### src/rtl/gf_mul_seq_pkg.sv
// Shared definitions for the iterative GF(2^n) lane multiplier.
// Holds the default field width, the AES reduction polynomial, the
// controller state encoding and a helper that locates a lane inside a
// packed lane vector.
package gf_mul_seq_pkg;

    // Default field degree / element width in bits.
    localparam int unsigned GF_WIDTH = 8;

    // AES polynomial x^8 + x^4 + x^3 + x + 1 with the x^8 term implied.
    localparam logic [GF_WIDTH-1:0] AES_POLY = 8'h1B;

    // Controller states.
    typedef enum logic [1:0] {
        IDLE = 2'd0,
        RUN  = 2'd1,
        DONE = 2'd2
    } state_t;

    // LSB position of lane `lane` in a vector packed as [lane*width +: width].
    function automatic int unsigned lane_lsb(input int unsigned lane,
                                             input int unsigned width);
        return lane * width;
    endfunction

endpackage

### src/rtl/gf_mac_step.sv
// One shift-and-add step of a GF(2^WIDTH) multiply.
//   acc_in    : running product
//   m_in      : multiplicand already scaled by x^k
//   bit_in    : multiplier bit k
//   acc_out_c : acc_in ^ m_in when bit_in is set, else acc_in
//   m_out_c   : xtime(m_in), i.e. m_in * x reduced by POLY
// Purely combinational; chained to consume several multiplier bits per cycle.
module gf_mac_step
    import gf_mul_seq_pkg::*;
#(
    parameter int unsigned       WIDTH = GF_WIDTH,
    parameter logic [WIDTH-1:0]  POLY  = WIDTH'(AES_POLY)
) (
    input  logic [WIDTH-1:0] acc_in,
    input  logic [WIDTH-1:0] m_in,
    input  logic             bit_in,
    output logic [WIDTH-1:0] acc_out_c,
    output logic [WIDTH-1:0] m_out_c
);

    // Conditional accumulate plus xtime; field addition is XOR.
    always_comb begin
        acc_out_c = bit_in ? (acc_in ^ m_in) : acc_in;
        m_out_c   = {m_in[WIDTH-2:0], 1'b0} ^ (m_in[WIDTH-1] ? POLY : '0);
    end

endmodule

### src/rtl/gf_mul_seq.sv
// Iterative GF(2^WIDTH) multiplier: LANES field elements times one shared
// runtime coefficient, LSB-first, STEPS multiplier bits per RUN cycle.
//   clk, rst   : clock, synchronous active-high reset
//   in_valid   : operand set offered on a / b
//   in_ready   : operand set can be accepted (IDLE, or DONE being retired)
//   a          : multiplicands, lane i at [i*WIDTH +: WIDTH]
//   b          : shared multiplier coefficient
//   out_valid  : p holds a finished result
//   out_ready  : consumer takes the result
//   p          : products a[i]*b mod poly, same packing as a
// With EARLY_EXIT the run stops once all remaining multiplier bits are
// zero. A result being retired in DONE may overlap with capture of the
// next operand set, so back-to-back operations have no bubble.
module gf_mul_seq
    import gf_mul_seq_pkg::*;
#(
    parameter int unsigned       WIDTH      = GF_WIDTH,
    parameter logic [WIDTH-1:0]  POLY       = WIDTH'(AES_POLY),
    parameter int unsigned       LANES      = 4,
    parameter int unsigned       STEPS      = 1,
    parameter bit                EARLY_EXIT = 1'b1
) (
    input  logic                   clk,
    input  logic                   rst,
    input  logic                   in_valid,
    output logic                   in_ready,
    input  logic [LANES*WIDTH-1:0] a,
    input  logic [WIDTH-1:0]       b,
    output logic                   out_valid,
    input  logic                   out_ready,
    output logic [LANES*WIDTH-1:0] p
);

    localparam int unsigned RUN_CYCLES = WIDTH / STEPS;
    localparam int unsigned CNT_W      = $clog2(RUN_CYCLES + 1);
    localparam int unsigned VEC_W      = LANES * WIDTH;

    state_t state_q, state_d;

    logic [WIDTH-1:0] m_q   [LANES];
    logic [WIDTH-1:0] m_d   [LANES];
    logic [WIDTH-1:0] acc_q [LANES];
    logic [WIDTH-1:0] acc_d [LANES];
    logic [WIDTH-1:0] m_fin   [LANES];
    logic [WIDTH-1:0] acc_fin [LANES];

    logic [WIDTH-1:0] mb_q, mb_d, mb_next;
    logic [CNT_W-1:0] cnt_q, cnt_d, cnt_next;
    logic [VEC_W-1:0] p_q, p_d, acc_pack;
    logic             out_valid_q, out_valid_d;
    logic             accept;
    logic             run_last;

    // Per-lane chain of STEPS mac steps; step s consumes multiplier bit s.
    for (genvar l = 0; l < LANES; l++) begin : g_lane
        for (genvar s = 0; s < STEPS; s++) begin : g_step
            logic [WIDTH-1:0] acc_i;
            logic [WIDTH-1:0] m_i;
            logic [WIDTH-1:0] acc_o;
            logic [WIDTH-1:0] m_o;

            if (s == 0) begin : g_head
                assign acc_i = acc_q[l];
                assign m_i   = m_q[l];
            end else begin : g_link
                assign acc_i = g_step[s-1].acc_o;
                assign m_i   = g_step[s-1].m_o;
            end

            gf_mac_step #(
                .WIDTH (WIDTH),
                .POLY  (POLY)
            ) u_step (
                .acc_in    (acc_i),
                .m_in      (m_i),
                .bit_in    (mb_q[s]),
                .acc_out_c (acc_o),
                .m_out_c   (m_o)
            );
        end : g_step

        assign acc_fin[l] = g_step[STEPS-1].acc_o;
        assign m_fin[l]   = g_step[STEPS-1].m_o;
    end : g_lane

    // Repack the final accumulators into the output lane layout.
    always_comb begin
        acc_pack = '0;
        for (int unsigned l = 0; l < LANES; l++) begin
            acc_pack[lane_lsb(l, WIDTH) +: WIDTH] = acc_fin[l];
        end
    end

    // Post-cycle multiplier/counter values and the RUN exit condition.
    assign mb_next  = mb_q >> STEPS;
    assign cnt_next = cnt_q + CNT_W'(1);
    assign run_last = (cnt_next == CNT_W'(RUN_CYCLES)) ||
                      (EARLY_EXIT && (mb_next == '0));
    assign accept   = in_valid && in_ready;

    // Ready is held low while reset is asserted, whatever the state.
    always_comb begin
        in_ready = 1'b0;
        unique case (state_q)
            IDLE:    in_ready = 1'b1;
            DONE:    in_ready = out_ready;
            default: in_ready = 1'b0;
        endcase
        if (rst) begin
            in_ready = 1'b0;
        end
    end

    // State register.
    always_ff @(posedge clk) begin
        if (rst) begin
            state_q <= IDLE;
        end else begin
            state_q <= state_d;
        end
    end

    // Next-state logic; DONE goes straight to RUN on a back-to-back accept.
    always_comb begin
        state_d = state_q;
        unique case (state_q)
            IDLE: begin
                if (accept) begin
                    state_d = RUN;
                end
            end
            RUN: begin
                if (run_last) begin
                    state_d = DONE;
                end
            end
            DONE: begin
                if (accept) begin
                    state_d = RUN;
                end else if (out_ready) begin
                    state_d = IDLE;
                end
            end
            default: state_d = IDLE;
        endcase
    end

    // Datapath and output next values.
    always_comb begin
        m_d         = m_q;
        acc_d       = acc_q;
        mb_d        = mb_q;
        cnt_d       = cnt_q;
        p_d         = p_q;
        out_valid_d = (state_d == DONE);

        if (accept) begin
            for (int unsigned l = 0; l < LANES; l++) begin
                m_d[l]   = a[lane_lsb(l, WIDTH) +: WIDTH];
                acc_d[l] = '0;
            end
            mb_d  = b;
            cnt_d = '0;
        end else if (state_q == RUN) begin
            m_d   = m_fin;
            acc_d = acc_fin;
            mb_d  = mb_next;
            cnt_d = cnt_next;
            // Result is captured on the edge that enters DONE.
            if (run_last) begin
                p_d = acc_pack;
            end
        end
    end

    // Datapath and output registers.
    always_ff @(posedge clk) begin
        if (rst) begin
            for (int unsigned l = 0; l < LANES; l++) begin
                m_q[l]   <= '0;
                acc_q[l] <= '0;
            end
            mb_q        <= '0;
            cnt_q       <= '0;
            p_q         <= '0;
            out_valid_q <= 1'b0;
        end else begin
            m_q         <= m_d;
            acc_q       <= acc_d;
            mb_q        <= mb_d;
            cnt_q       <= cnt_d;
            p_q         <= p_d;
            out_valid_q <= out_valid_d;
        end
    end

    assign out_valid = out_valid_q;
    assign p         = p_q;

endmodule

### config.mk
export PLATFORM = ihp-sg13g2
export DESIGN_NAME = gf_mul_seq
export DESIGN_NICKNAME = d
export VERILOG_FILES = /design/src/rtl/gf_mul_seq_pkg.sv /design/src/rtl/gf_mac_step.sv /design/src/rtl/gf_mul_seq.sv
export SDC_FILE = /design/constraint.sdc
export NUM_CORES = 1
export LEC_CHECK = 0
export ABC_AREA = 1
export BUFFER_PORTS_ARGS = -buffer_cell sg13g2_buf_2
export CAP_MARGIN = 0
export CORE_UTILIZATION = 59
export CTS_CLUSTER_SIZE = 5
export DETAILED_ROUTE_END_ITERATION = 8
export PLACE_DENSITY_LB_ADDON = 0.15
export SETUP_SLACK_MARGIN = 0.05
export SLEW_MARGIN = 0
export SYNTH_ARGS = -nofsm -noshare
export SYNTH_HDL_FRONTEND = slang
export SYNTH_HIERARCHICAL = 1
export SYNTH_SLANG_ARGS = --single-unit
### constraint.sdc
create_clock -name clk -period 1.7 [get_ports clk]
set_clock_uncertainty 0.15 [all_clocks]
set_input_delay 0.34 -clock clk [delete_from_list [all_inputs] [get_ports clk]]
set_output_delay 0.34 -clock clk [all_outputs]
set_load 0.1 [all_outputs]
Word-level counts from Yosys, hierarchy flattened
Index checks and enable logic that the tools add are counted.
Word-level totals
  logic and storage cells: 53
  input bits: 44
  output and inout port bits: 34
  register bits after elaboration: 111
Cells by class
  equal/unequal tests: 4
  bitwise logic cells: 9
  add/subtract/negate cells: 1
  reduce and logical (&&, ||, !) cells: 7
  mux-type cells: 19
Operator list (number)
  $mux 32: 2
  $xor 8x8->8: 8
  $mux 8: 6
  $mux 5: 4
  $logic_not 8->1: 1
  $mux 2: 4
  $pmux 2 s3: 1
  $add 4x1->4 const B: 1
  $eq 2x2->1 const B: 2
  $eq 4x4->1 const B: 1
  $reduce_and 3->1: 1
  $eq 2x1->1 const B: 1
  $logic_not 2->1: 1
  $pmux 1 s2: 1
  $reduce_bool 2->1: 1
  $reduce_or 2->1: 1
  $logic_and 1x1->1: 1
  $logic_or 1x1->1: 1
  $mux 1: 1
  $not 1->1: 1

Logic depth before layout (Yosys ltp)
Gate-level depths: netlist of the first run.
  depth in word-level cells: 7
  depth in mapped cells: 10
  gate-level depth less buffers: 8

Cells and area by module
Netlist of the first run, hierarchy kept.
By module, submodules not included
  gf_mul_seq: sequential area each 5388.8 um^2, cells an instance 583, times used 1, area an instance 10102.6 um^2
  gf_mac_step: sequential area each 0.0 um^2, cells an instance 49, times used 4, area an instance 430.0 um^2

Worst setup path before layout of the first run
Ideal clock, no wire load.
  path kind: reg2out
  start point: register state_q[1]
  end point: output in_ready
  data required time: 1.210 ns
  buffers on the path: 0
  setup slack: 0.034 ns
  arrival: 1.176 ns
  stages on the path, launching flop included: 4
  path through: dfrbpq_1 > nand2b_1 > inv_1 > nor2b_1
On the way
  word-level cells in the longest chain between the ends: 3
  elaborated cells between the ends (all ways): 4
  classes of those cells: 1 x eq/ne; 2 x mux; 1 x reduce/logical
RTL lines
  start: declaration: line gf_mul_seq.sv:38  | state_t state_q, state_d;
  start signal: assignment: line gf_mul_seq.sv:119  | state_q <= state_d;
  $eq 2x2->1 / $logic_not 2->1 (equally long branches): line gf_mul_seq.sv:104  | unique case (state_q)
  $pmux 1 s2 (*): line gf_mul_seq.sv:104
  $mux 1 (*): line gf_mul_seq.sv:109  | if (rst) begin
  end: declaration: line gf_mul_seq.sv:26  | output logic in_ready,
Mark *: on every way between the ends. The rest lies on a longest branch, timed or not.

Final worst setup path of the first run
  start point: register state_q[0]
  end point: register p_q[31], in the netlist p[31]
On the way
  word-level cells in the longest chain between the ends: 6
  elaborated cells between the ends (all ways): 8
  classes of those cells: 2 x eq/ne; 2 x mux; 1 x bitwise; 3 x reduce/logical
RTL lines
  $eq 2x2->1 / $logic_not 2->1 (equally long branches): line gf_mul_seq.sv:104
  $pmux 1 s2: line gf_mul_seq.sv:104
  $mux 1: line gf_mul_seq.sv:109
  $logic_and 1x1->1: line gf_mul_seq.sv:99  | assign accept = in_valid && in_ready;
  $not 1->1 (no line)
  $reduce_and 3->1 (no line) (*)
  end signal: assignment: line gf_mul_seq.sv:192  | p_q <= p_d;
  end: declaration: line gf_mul_seq.sv:49  | logic [VEC_W-1:0] p_q, p_d, acc_pack;
Marked as above.
A chain may end at the register's enable or synchronous reset.

==> results of run 1 <==
metrics by stage:
stage	hold WS, ps	instance area [sq um]	power [mW]
after floorplan	135	12600	4.02
after global placement	149	12800	4.05
after detailed placement	151	12800	4.06
after CTS	60.0	13600	6.20
after global routing	48.4	13600	6.35
final	70.3	13600	6.17
layout by cell type (no fill, tap or decap):
cell      count
buf_1        76
nand3_1     105
nor2b_2       4
buf_4         1
tiehi       110
inv_4         1
nand2_2      18
nor2b_1      70
dfrbpq_1    110
nand2_1     215
inv_2         1
buf_8         4
nor3_2        1
nor2_1        9
inv_8         1
nand2b_1      1
inv_1        39
xor2_1       12
inv_16        1
a21oi_2      39
o21ai_1       1
buf_2        78
nor2_2        3
a21oi_1      73
nor3_1        3
buf_16       17
xnor2_1       1
cell type report:
| class | instances | area share [%] |
|---|---|---|
| inverters | 41 | 2.00 |
| flip-flops and latches | 110 | 39.7 |
| multi-input cells | 555 | 36.6 |
| clock inverters | 2 | 0.0802 |
| repair buffers | 159 | 10.2 |
| tie cells | 110 | 5.88 |
| clock buffers | 17 | 5.52 |
worst paths after layout:
| check | endpoint | slack (ps) |
|---|---|---|
| max | p[31]$_SDFFE_PP0P_ | 280 |
| min | mb_q[7]$_SDFFE_PP0P_ | 70 |
| max reg2reg | p[31]$_SDFFE_PP0P_ | 280 |
| min reg2reg | mb_q[6]$_SDFFE_PP0P_ | 160 |
synth_stat cells, types with 6 or more instances:
| cell type | n | area share (%) |
|---|---|---|
| a21oi_1 | 73 | 5.6 |
| a21oi_2 | 39 | 4.8 |
| buf_1 | 32 | 2.0 |
| buf_16 | 11 | 4.2 |
| buf_2 | 12 | 0.92 |
| buf_4 | 6 | 0.74 |
| buf_8 | 11 | 2.2 |
| dfrbpq_1 | 110 | 46 |
| inv_1 | 37 | 1.7 |
| nand2_1 | 215 | 13 |
| nand2_2 | 18 | 1.7 |
| nand3_1 | 105 | 8.1 |
| nor2_1 | 9 | 0.55 |
| nor2b_1 | 71 | 5.4 |
| xor2_1 | 12 | 1.5 |
power breakdown:
part	switching [mW]	internal (mW)
clock network	0.723	1.41
logic	0.257	0.155
registers	0.0439	3.58
total	1.02	5.15
registers in the layout, indices dropped and copies added (netlist names):
name	count
state_q	2
mb_q	8
cnt_q	4
g_lane.g_step.m_i	32
g_lane.g_step.acc_i	32
p	32
cell families (layout without fill, tap and decap cells):
| family | count (synthesis) | after routing | share of synthesized area, % |
|---|---|---|---|
| other | 1 | 110 | 0.0614 |
| AND/OR/NAND/NOR | 429 | 429 | 30.0 |
| flip-flops | 110 | 110 | 45.6 |
| buffers and inverters | 113 | 219 | 12.3 |
| XOR/XNOR | 13 | 13 | 1.60 |
| AO/OA/AOI/OAI | 113 | 113 | 10.5 |
metal layers:
| layer | vias to the layer above | global-route usage (%) | routed length, um |
|---|---|---|---|
| Metal5 | - | 0 | 0 |
| Metal4 | 0 | 0 | 434 |
| Metal3 | 104 | 13.3 | 8510 |
| Metal2 | 2293 | 25.7 | 11900 |
| Metal1 | 2894 | - | - |
tightest hold or removal path, stage by stage:
cell and delay, ps:
buf_2 60, nand2_1 40, a21oi_1 50
==> qor.txt, run 1 <==
Post-CTS Hold Buffers: 0
Least-Margin Pin Slew: 257 ps
Slew Viols, Final: 0
RSZ-0062 raised after global routing: false
DIE WIDTH: 177 um
hold depth: 3
CTS buffer count: 17
post-CTS resize count: 0
clock buffer depth: 2
Post-Syn Instances: 779
via count: 5291
Port Buffers: 77
ys flop type: dfrbpq_1
clock slew at reported path FFs: 30 ps
vias in the first global route: 5307
critical path's slowest cell: nor2b_2
CTS Root Cell: buf_8
GR Overflow Total: 0
synth-to-layout area growth: 14.9%
starting density of the core: 59.9%
Max IR drop VDD: 4.85 mV
Worst EP arrival: 1450 ps
worst path required time: 1730 ps
GPL Wtd Cong: 0.499
FF-to-FF Start: state_q[0]$_SDFF_PP0_
static leakage: 458 nW
First DRT Iteration DRCs: 303
Power Dens Cells: 454 mW/mm^2
type of the worst setup path: flop to flop
H-tree depth: 4
Storage cell area: 0.00539 sq mm
final worst slack: 284 ps
All-Layer GR Usage: 9.40%
global-route wire length before repair: 34.0 mm
Non-Filler Instances: 994
status: finished with violations
r2r worst-path depth: 6
Startpoint Class: flop
Post CTS Setup Buffer Count: 0
max-fanout violation count: 1
TNS Setup: 0 ps
Netlist cell types: 27
routed length per instance: 21.0 um
Pre-antenna DRT Iters: 4
CP peak stage delay: 220 ps
Critical Path Fanout Max: 8
final hold vios: 0
MaxCap Viol Count: 0
CTS tree: done
DR DRC count: 0
worst slack at placement: 220 ps
syn avg cell area: 15.2 sq um
Top Ports: 78
vias per cell: 5.32
failing checks: fanout limit
Final Net Count: 1038
largest net degree at the start of global routing: 17
critical-path cell list: nor2b_2, nor2b_2, buf_4, buf_1, nand3_1, nand2_1
CP Depth: 6
fraction of layout cells with a size suffix above 1: 17.0%
Yosys reg bits: 110
most used cell, CP: nor2b_2
number of routed nets with antenna violations: 0
Cells after DPL: 975
final period utilization: 83.3%
fill cell count: 968
Std-Cell Rows: 37
final setup violation count: 0
antenna violations before repair: 0
Routed WL: 20.8 mm
CP delay by family, top: simple AND/OR/NAND/NOR gates
Clock Latency Late Sink: 310 ps
relative slew slack: 89.8%
dpl hpwl: 16.3 mm
die height: 177 um
hold_sp: b[7]
CP Capture Type: flop
area of the multi-input gates: 0.00497 sq mm
final design utilization: 68.8%
register area share after synthesis: 45.6%
CTS Sinks: 110
CP bufs+invs: 2
Final min period: 1420 ps
diodes inserted: 0
mapped cell area: 0.0118 sq mm
Tapcell Cnt: 0
DIE AREA: 0.0312 sq mm
worst hold path type: input pin to flop
core region area: 0.0197 sq mm
Setup crit start: state_q[0]$_SDFF_PP0_
Yosys warning total: 7
fmax: 0.706 GHz
No activity file was read; power rests on OpenSTA's default activity.
==> run 2: changes to the inputs <==
Clock period 1.7 ns to 1.35 ns, I/O delays scaled along.
==> run 2 against run 1 <==
The flow still finishes with violations (fanout limit). Non-clock buffer count grew 11. Sequential share of layout area down 0.86 points. Setup slack got worse by 210 ps. Register-to-register slack got worse by 160 ps. Design area increased by 2.4%. Count of clock-buffer cells in the layout grew 13. Worst hold slack got worse by 58 ps. Largest cell class unchanged. Largest power group unchanged.
==> qor.txt, run 2 (same netlist as run 1, synthesis figures left out) <==
Storage cell area: 0.00540 sq mm
core region area: 0.0197 sq mm
MaxCap Viol Count: 0
Post-CTS Hold Buffers: 0
CTS buffer count: 17
wire length on Metal3: 8.88 mm
TNS Setup: 0 ps
Pwr Total: 7.98 mW
CTS Sinks: 110
status: finished with violations
Metal2 wire length: 11.8 mm
final hold vios: 0
vias per cell: 5.40
worst hold path type: input pin to flop
DR DRC count: 0
DP Area: 0.0129 sq mm
failing checks: fanout limit
fmax: 0.784 GHz
global-route wire length before repair: 34.7 mm
Slew Viols, Final: 0
synth-to-layout area growth: 17.6%
final design utilization: 70.5%
DIE WIDTH: 177 um
Startpoint Class: flop
CP peak stage delay: 190 ps
Power Dens Cells: 574 mW/mm^2
relative slew slack: 91.2%
antenna violations before repair: 0
clock slew at reported path FFs: 30 ps
final period utilization: 94.4%
Worst EP arrival: 850 ps
GPL Wtd Cong: 0.513
dpl hpwl: 16.4 mm
fraction of layout cells with a size suffix above 1: 20.5%
worst path required time: 930 ps
final instance area: 0.0139 sq mm
die height: 177 um
Std-Cell Rows: 37
routed length per instance: 20.9 um
RSZ-0062 raised after global routing: true
Routed WL: 21.3 mm
largest net degree at the start of global routing: 17
most frequent cells in the layout: nand2_1 (214), tiehi (110), nand3_1 (105), dfrbpq_1 (105), buf_2 (100)
Non-Filler Instances: 1018
First DRT Iteration DRCs: 264
Top Ports: 78
Least-Margin Pin Slew: 221 ps
Critical Path Fanout Max: 3
Clock Latency Late Sink: 290 ps
CTS tree: done
CP delay by family, top: simple AND/OR/NAND/NOR gates
static leakage: 441 nW
All-Layer GR Usage: 9.40%
CP bufs+invs: 1
diodes inserted: 0
Port Buffers: 77
DIE AREA: 0.0312 sq mm
Final min period: 1270 ps
final setup violation count: 0
Final Net Count: 1049
WL Metal4: 558 um
number of routed nets with antenna violations: 0
worst slack at placement: 26.4 ps
GR Overflow Total: 0
clock buffer depth: 2
CTS Root Cell: buf_8
H-tree depth: 4
fill cell count: 950
most common cell after layout, fill and taps aside: nand2_1
area of the multi-input gates: 0.00498 sq mm
critical path's slowest cell: dfrbpq_2
starting density of the core: 59.9%
WHS: 12.5 ps
CP Capture Type: output pin
critical-path cell list: nor2_2, nor2b_2, buf_16
via count: 5494
final worst slack: 75.0 ps
Cells after DPL: 979
Tapcell Cnt: 0
vias in the first global route: 5571
type of the worst setup path: flop to output pin
Pre-antenna DRT Iters: 4
Max IR drop VDD: 10.5 mV
max-fanout violation count: 1
==> run 2: cell count changes in the layout (fill, tap and decap cells not counted), sizes merged <==
cell and delta:
buf +24
==> run 2: path summary, 6_finish.rpt <==
kind	to	cells past startpoint	slack (ps)	start
min reg2reg	mb_q[6]$_SDFFE_PP0P_	2	170	mb_q[6]$_SDFFE_PP0P_
min	mb_q[7]$_SDFFE_PP0P_	3	10	b[7]
max	in_ready	3	80	state_q[0]$_SDFF_PP0_
max reg2reg	p[31]$_SDFFE_PP0P_	10	120	cnt_q[0]$_SDFFE_PP0P_
==> run 2: report_power, final <==
part	switching (mW)	total, mW	internal (mW)
Sequential	0.0579	4.57	4.51
Combinational	0.329	0.555	0.226
Clock	0.969	2.86	1.89
Total	1.36	7.98	6.62
==> run 2: layer usage <==
metal	track usage [%]	vias to the layer above	share of wire, %
Metal1	-	2927	-
Metal2	24.6	2460	56
Metal3	14.1	107	42
Metal4	0.0727	0	2.6
Metal5	0	-	0
==> run 2: worst register-to-register path: stages, from the launching register on <==
cell	delay (ps)
dfrbpq_2	190
inv_2	40
nor2_1	60
nand2_1	60
nor2b_2	90
nor2b_2	120
buf_8	130
buf_1	80
buf_1	70
nand3_1	70
nand2_1	50
==> run 2: final cells by class <==
cell class | instances | area share [%]
inverters | 41 | 1.96
clock buffers | 30 | 6.07
flip-flops and latches | 110 | 38.8
repair buffers | 170 | 11.5
clock inverters | 2 | 0.0783
multi-input cells | 555 | 35.8
tie cells | 110 | 5.74
==> run 2: repair_timing <==
item / 4_1_cts / 5_1_grt
setup buffers: 0 / 7
resized for setup: 2 / 23
pin swaps: 1 / 3
endpoints found under the setup margin: 7 / 55
==> run 3: changes to the inputs <==
Settings changed: CORE_MARGIN from default to 22, CORE_UTILIZATION 59 to 58, SYNTH_HIERARCHICAL 1 to default.
==> run 3 against run 2 <==
The run still ends with fanout limit unresolved. Routed wire length decreased by 14%. Fmax up 0.29%. Area after synthesis is 10% lower. Critical endpoint unchanged.
==> qor.txt, run 3 <==
final instance area: 0.0131 sq mm
final hold vios: 0
type of the worst setup path: flop to output pin
Cells after DPL: 844
critical-path cell list: nor2_2, nor2b_2, buf_16
Synth area leaders: dfrbpq_1 (51%), nor2_1 (8.5%), nand2_1 (7.2%)
final worst slack: 78.7 ps
Commonest cells post-synth: nor2_1 (124), dfrbpq_1 (110), nand2_1 (105), a21oi_1 (46), nand2_2 (40)
fill cell count: 819
vias per cell: 5.11
ys flop type: dfrbpq_1
syn avg cell area: 16.8 sq um
DR DRC count: 0
core region area: 0.0178 sq mm
Port Buffers: 77
final setup violation count: 0
Combinational Power Share: 12.9%
final design utilization: 73.4%
most frequent cells in the layout: nor2_1 (121), tiehi (110), nand2_1 (102)
DIE WIDTH: 179 um
CP delay by family, top: simple AND/OR/NAND/NOR gates
Least-Margin Pin Slew: 238 ps
cell with the most instances after synthesis: nor2_1
clock power share: 24.3%
antenna violations before repair: 0
fmax: 0.787 GHz
global-route wire length before repair: 29.0 mm
H-tree depth: 4
starting density of the core: 59.3%
MaxCap Viol Count: 0
Yosys reg bits: 110
synth-to-layout area growth: 23.7%
fraction of layout cells with a size suffix above 1: 26.7%
GPL Wtd Cong: 0.511
Pint: 5.94 mW
DP Area: 0.0122 sq mm
routed length per instance: 20.2 um
static leakage: 378 nW
WHS: 15.2 ps
number of routed nets with antenna violations: 0
clock buffer depth: 2
TNS Setup: 0 ps
Power Dens Cells: 566 mW/mm^2
most common cell after layout, fill and taps aside: nor2_1
Final Net Count: 931
Max IR drop VDD: 12.5 mV
CTS Root Cell: buf_4
Final min period: 1270 ps
Tapcell Cnt: 0
Top Ports: 78
area leader, netlist: dfrbpq_1
register area share after synthesis: 50.9%
Flop pwr share: 62.8%
CP peak stage delay: 190 ps
failing checks: fanout limit
CP Capture Type: output pin
Pre-antenna DRT Iters: 4
mapped cell area: 0.0106 sq mm
post-synth top area share: 50.9%
Non-Filler Instances: 900
worst hold path type: input pin to flop
Startpoint Class: flop
Routed WL: 18.2 mm
Post-Syn Instances: 630
CP bufs+invs: 1
status: finished with violations
Clock Latency Late Sink: 340 ps
max-fanout violation count: 1
relative slew slack: 90.5%
diodes inserted: 0
via count: 4601
critical path's slowest cell: dfrbpq_2
First DRT Iteration DRCs: 202
Netlist cell types: 24
switching share of total power: 19.8%
Slew Viols, Final: 0
Switching Power: 1.47 mW
Pwr Total: 7.41 mW
dpl hpwl: 14.5 mm
CTS tree: done
Worst EP arrival: 850 ps
vias in the first global route: 4796
All-Layer GR Usage: 7.93%
Yosys warning total: 1
worst slack at placement: 33.3 ps
DIE AREA: 0.0321 sq mm
die height: 179 um
clock slew at reported path FFs: 40 ps
CTS buffer count: 17
largest net degree at the start of global routing: 17
Critical Path Fanout Max: 3
CTS Sinks: 110
worst path required time: 930 ps
RSZ-0062 raised after global routing: true
Std-Cell Rows: 35
GR Overflow Total: 0
final period utilization: 94.2%
## run 3: cell types whose count changed after synthesis, moves of 4 or more
cell | before | now
nor2_1 | 9 | 124
nand2_1 | 215 | 105
nand3_1 | 105 | 1
nor2b_1 | 71 | 13
inv_1 | 37 | 8
a21oi_1 | 73 | 46
a22oi_1 | 0 | 27
xor2_1 | 12 | 39
nand2_2 | 18 | 40
buf_1 | 32 | 11
nor3_1 | 3 | 13
buf_16 | 11 | 3
xnor2_1 | 1 | 6
buf_2 | 12 | 16
## run 3: cell families (layout without fill, tap and decap cells)
logic type | count (synthesis) | in the layout | synth area share, %
and+or+nand+nor | 303 | 303 | 23.0
AOI/OAI and AO/OA | 112 | 112 | 12.1
DFF | 110 | 110 | 50.9
buffers and inverters | 59 | 220 | 7.79
xor gates and xnor gates | 45 | 45 | 6.17
other | 1 | 110 | 0.0686
## run 3: worst register-to-register path: cells and delay by family (launching register included)
| family | cells | stage delay (ps) |
|---|---|---|
| flops | 1 | 190 |
| buf+inv | 4 | 450 |
| simple gates | 3 | 320 |
## run 3: cell type report
cell class	instances	area (sq um)	share of cell area, %
clock buffer	30	486	3.71
clock inverter	2	10.9	0.0831
inverter	11	85.3	0.651
multi-input combinational	460	4390	33.5
sequential	110	5410	41.3
tie	110	798	6.10
timing repair buffer	177	1920	14.6
## run 3: worst paths after layout
check | from | to | slack (ps) | cells after the start
max | state_q[0]$_SDFF_PP0_ | in_ready | 80 | 3
min | a[7] | g_lane[0].g_step[0].m_i[7]$_SDFFE_PP0P_ | 20 | 3
max reg2reg | state_q[1]$_SDFF_PP0_ | p[16]$_SDFFE_PP0P_ | 130 | 7
min reg2reg | p[29]$_SDFFE_PP0P_ | p[29]$_SDFFE_PP0P_ | 160 | 2
## run 3: routing by layer
| layer | up-vias | track usage [%] | wire, um |
|---|---|---|---|
| Metal5 | - | 0 | 0 |
| Metal2 | 2010 | 20.4 | 10200 |
| Metal3 | 63 | 12.3 | 7800 |
| Metal4 | 0 | 0 | 217 |
| Metal1 | 2528 | - | - |
## run 3: what timing repair did
item	CTS	global route
pin swaps	2	7
cloned	0	0
endpoints found under the hold margin	9	6
resized for setup	2	23
setup buffers	1	8
setup endpoints to repair	4	45
hold buffers	9	6
## run 3: power groups by stage
stage | combinational [mW] | clock, mW | sequential, mW
after floorplan | 0.498 | 0 | 4.88
after global placement | 0.891 | 0 | 4.70
after detailed placement | 0.901 | 0 | 4.70
after CTS | 0.921 | 1.84 | 4.65
after global routing | 1.03 | 1.95 | 4.66
final | 0.954 | 1.80 | 4.65
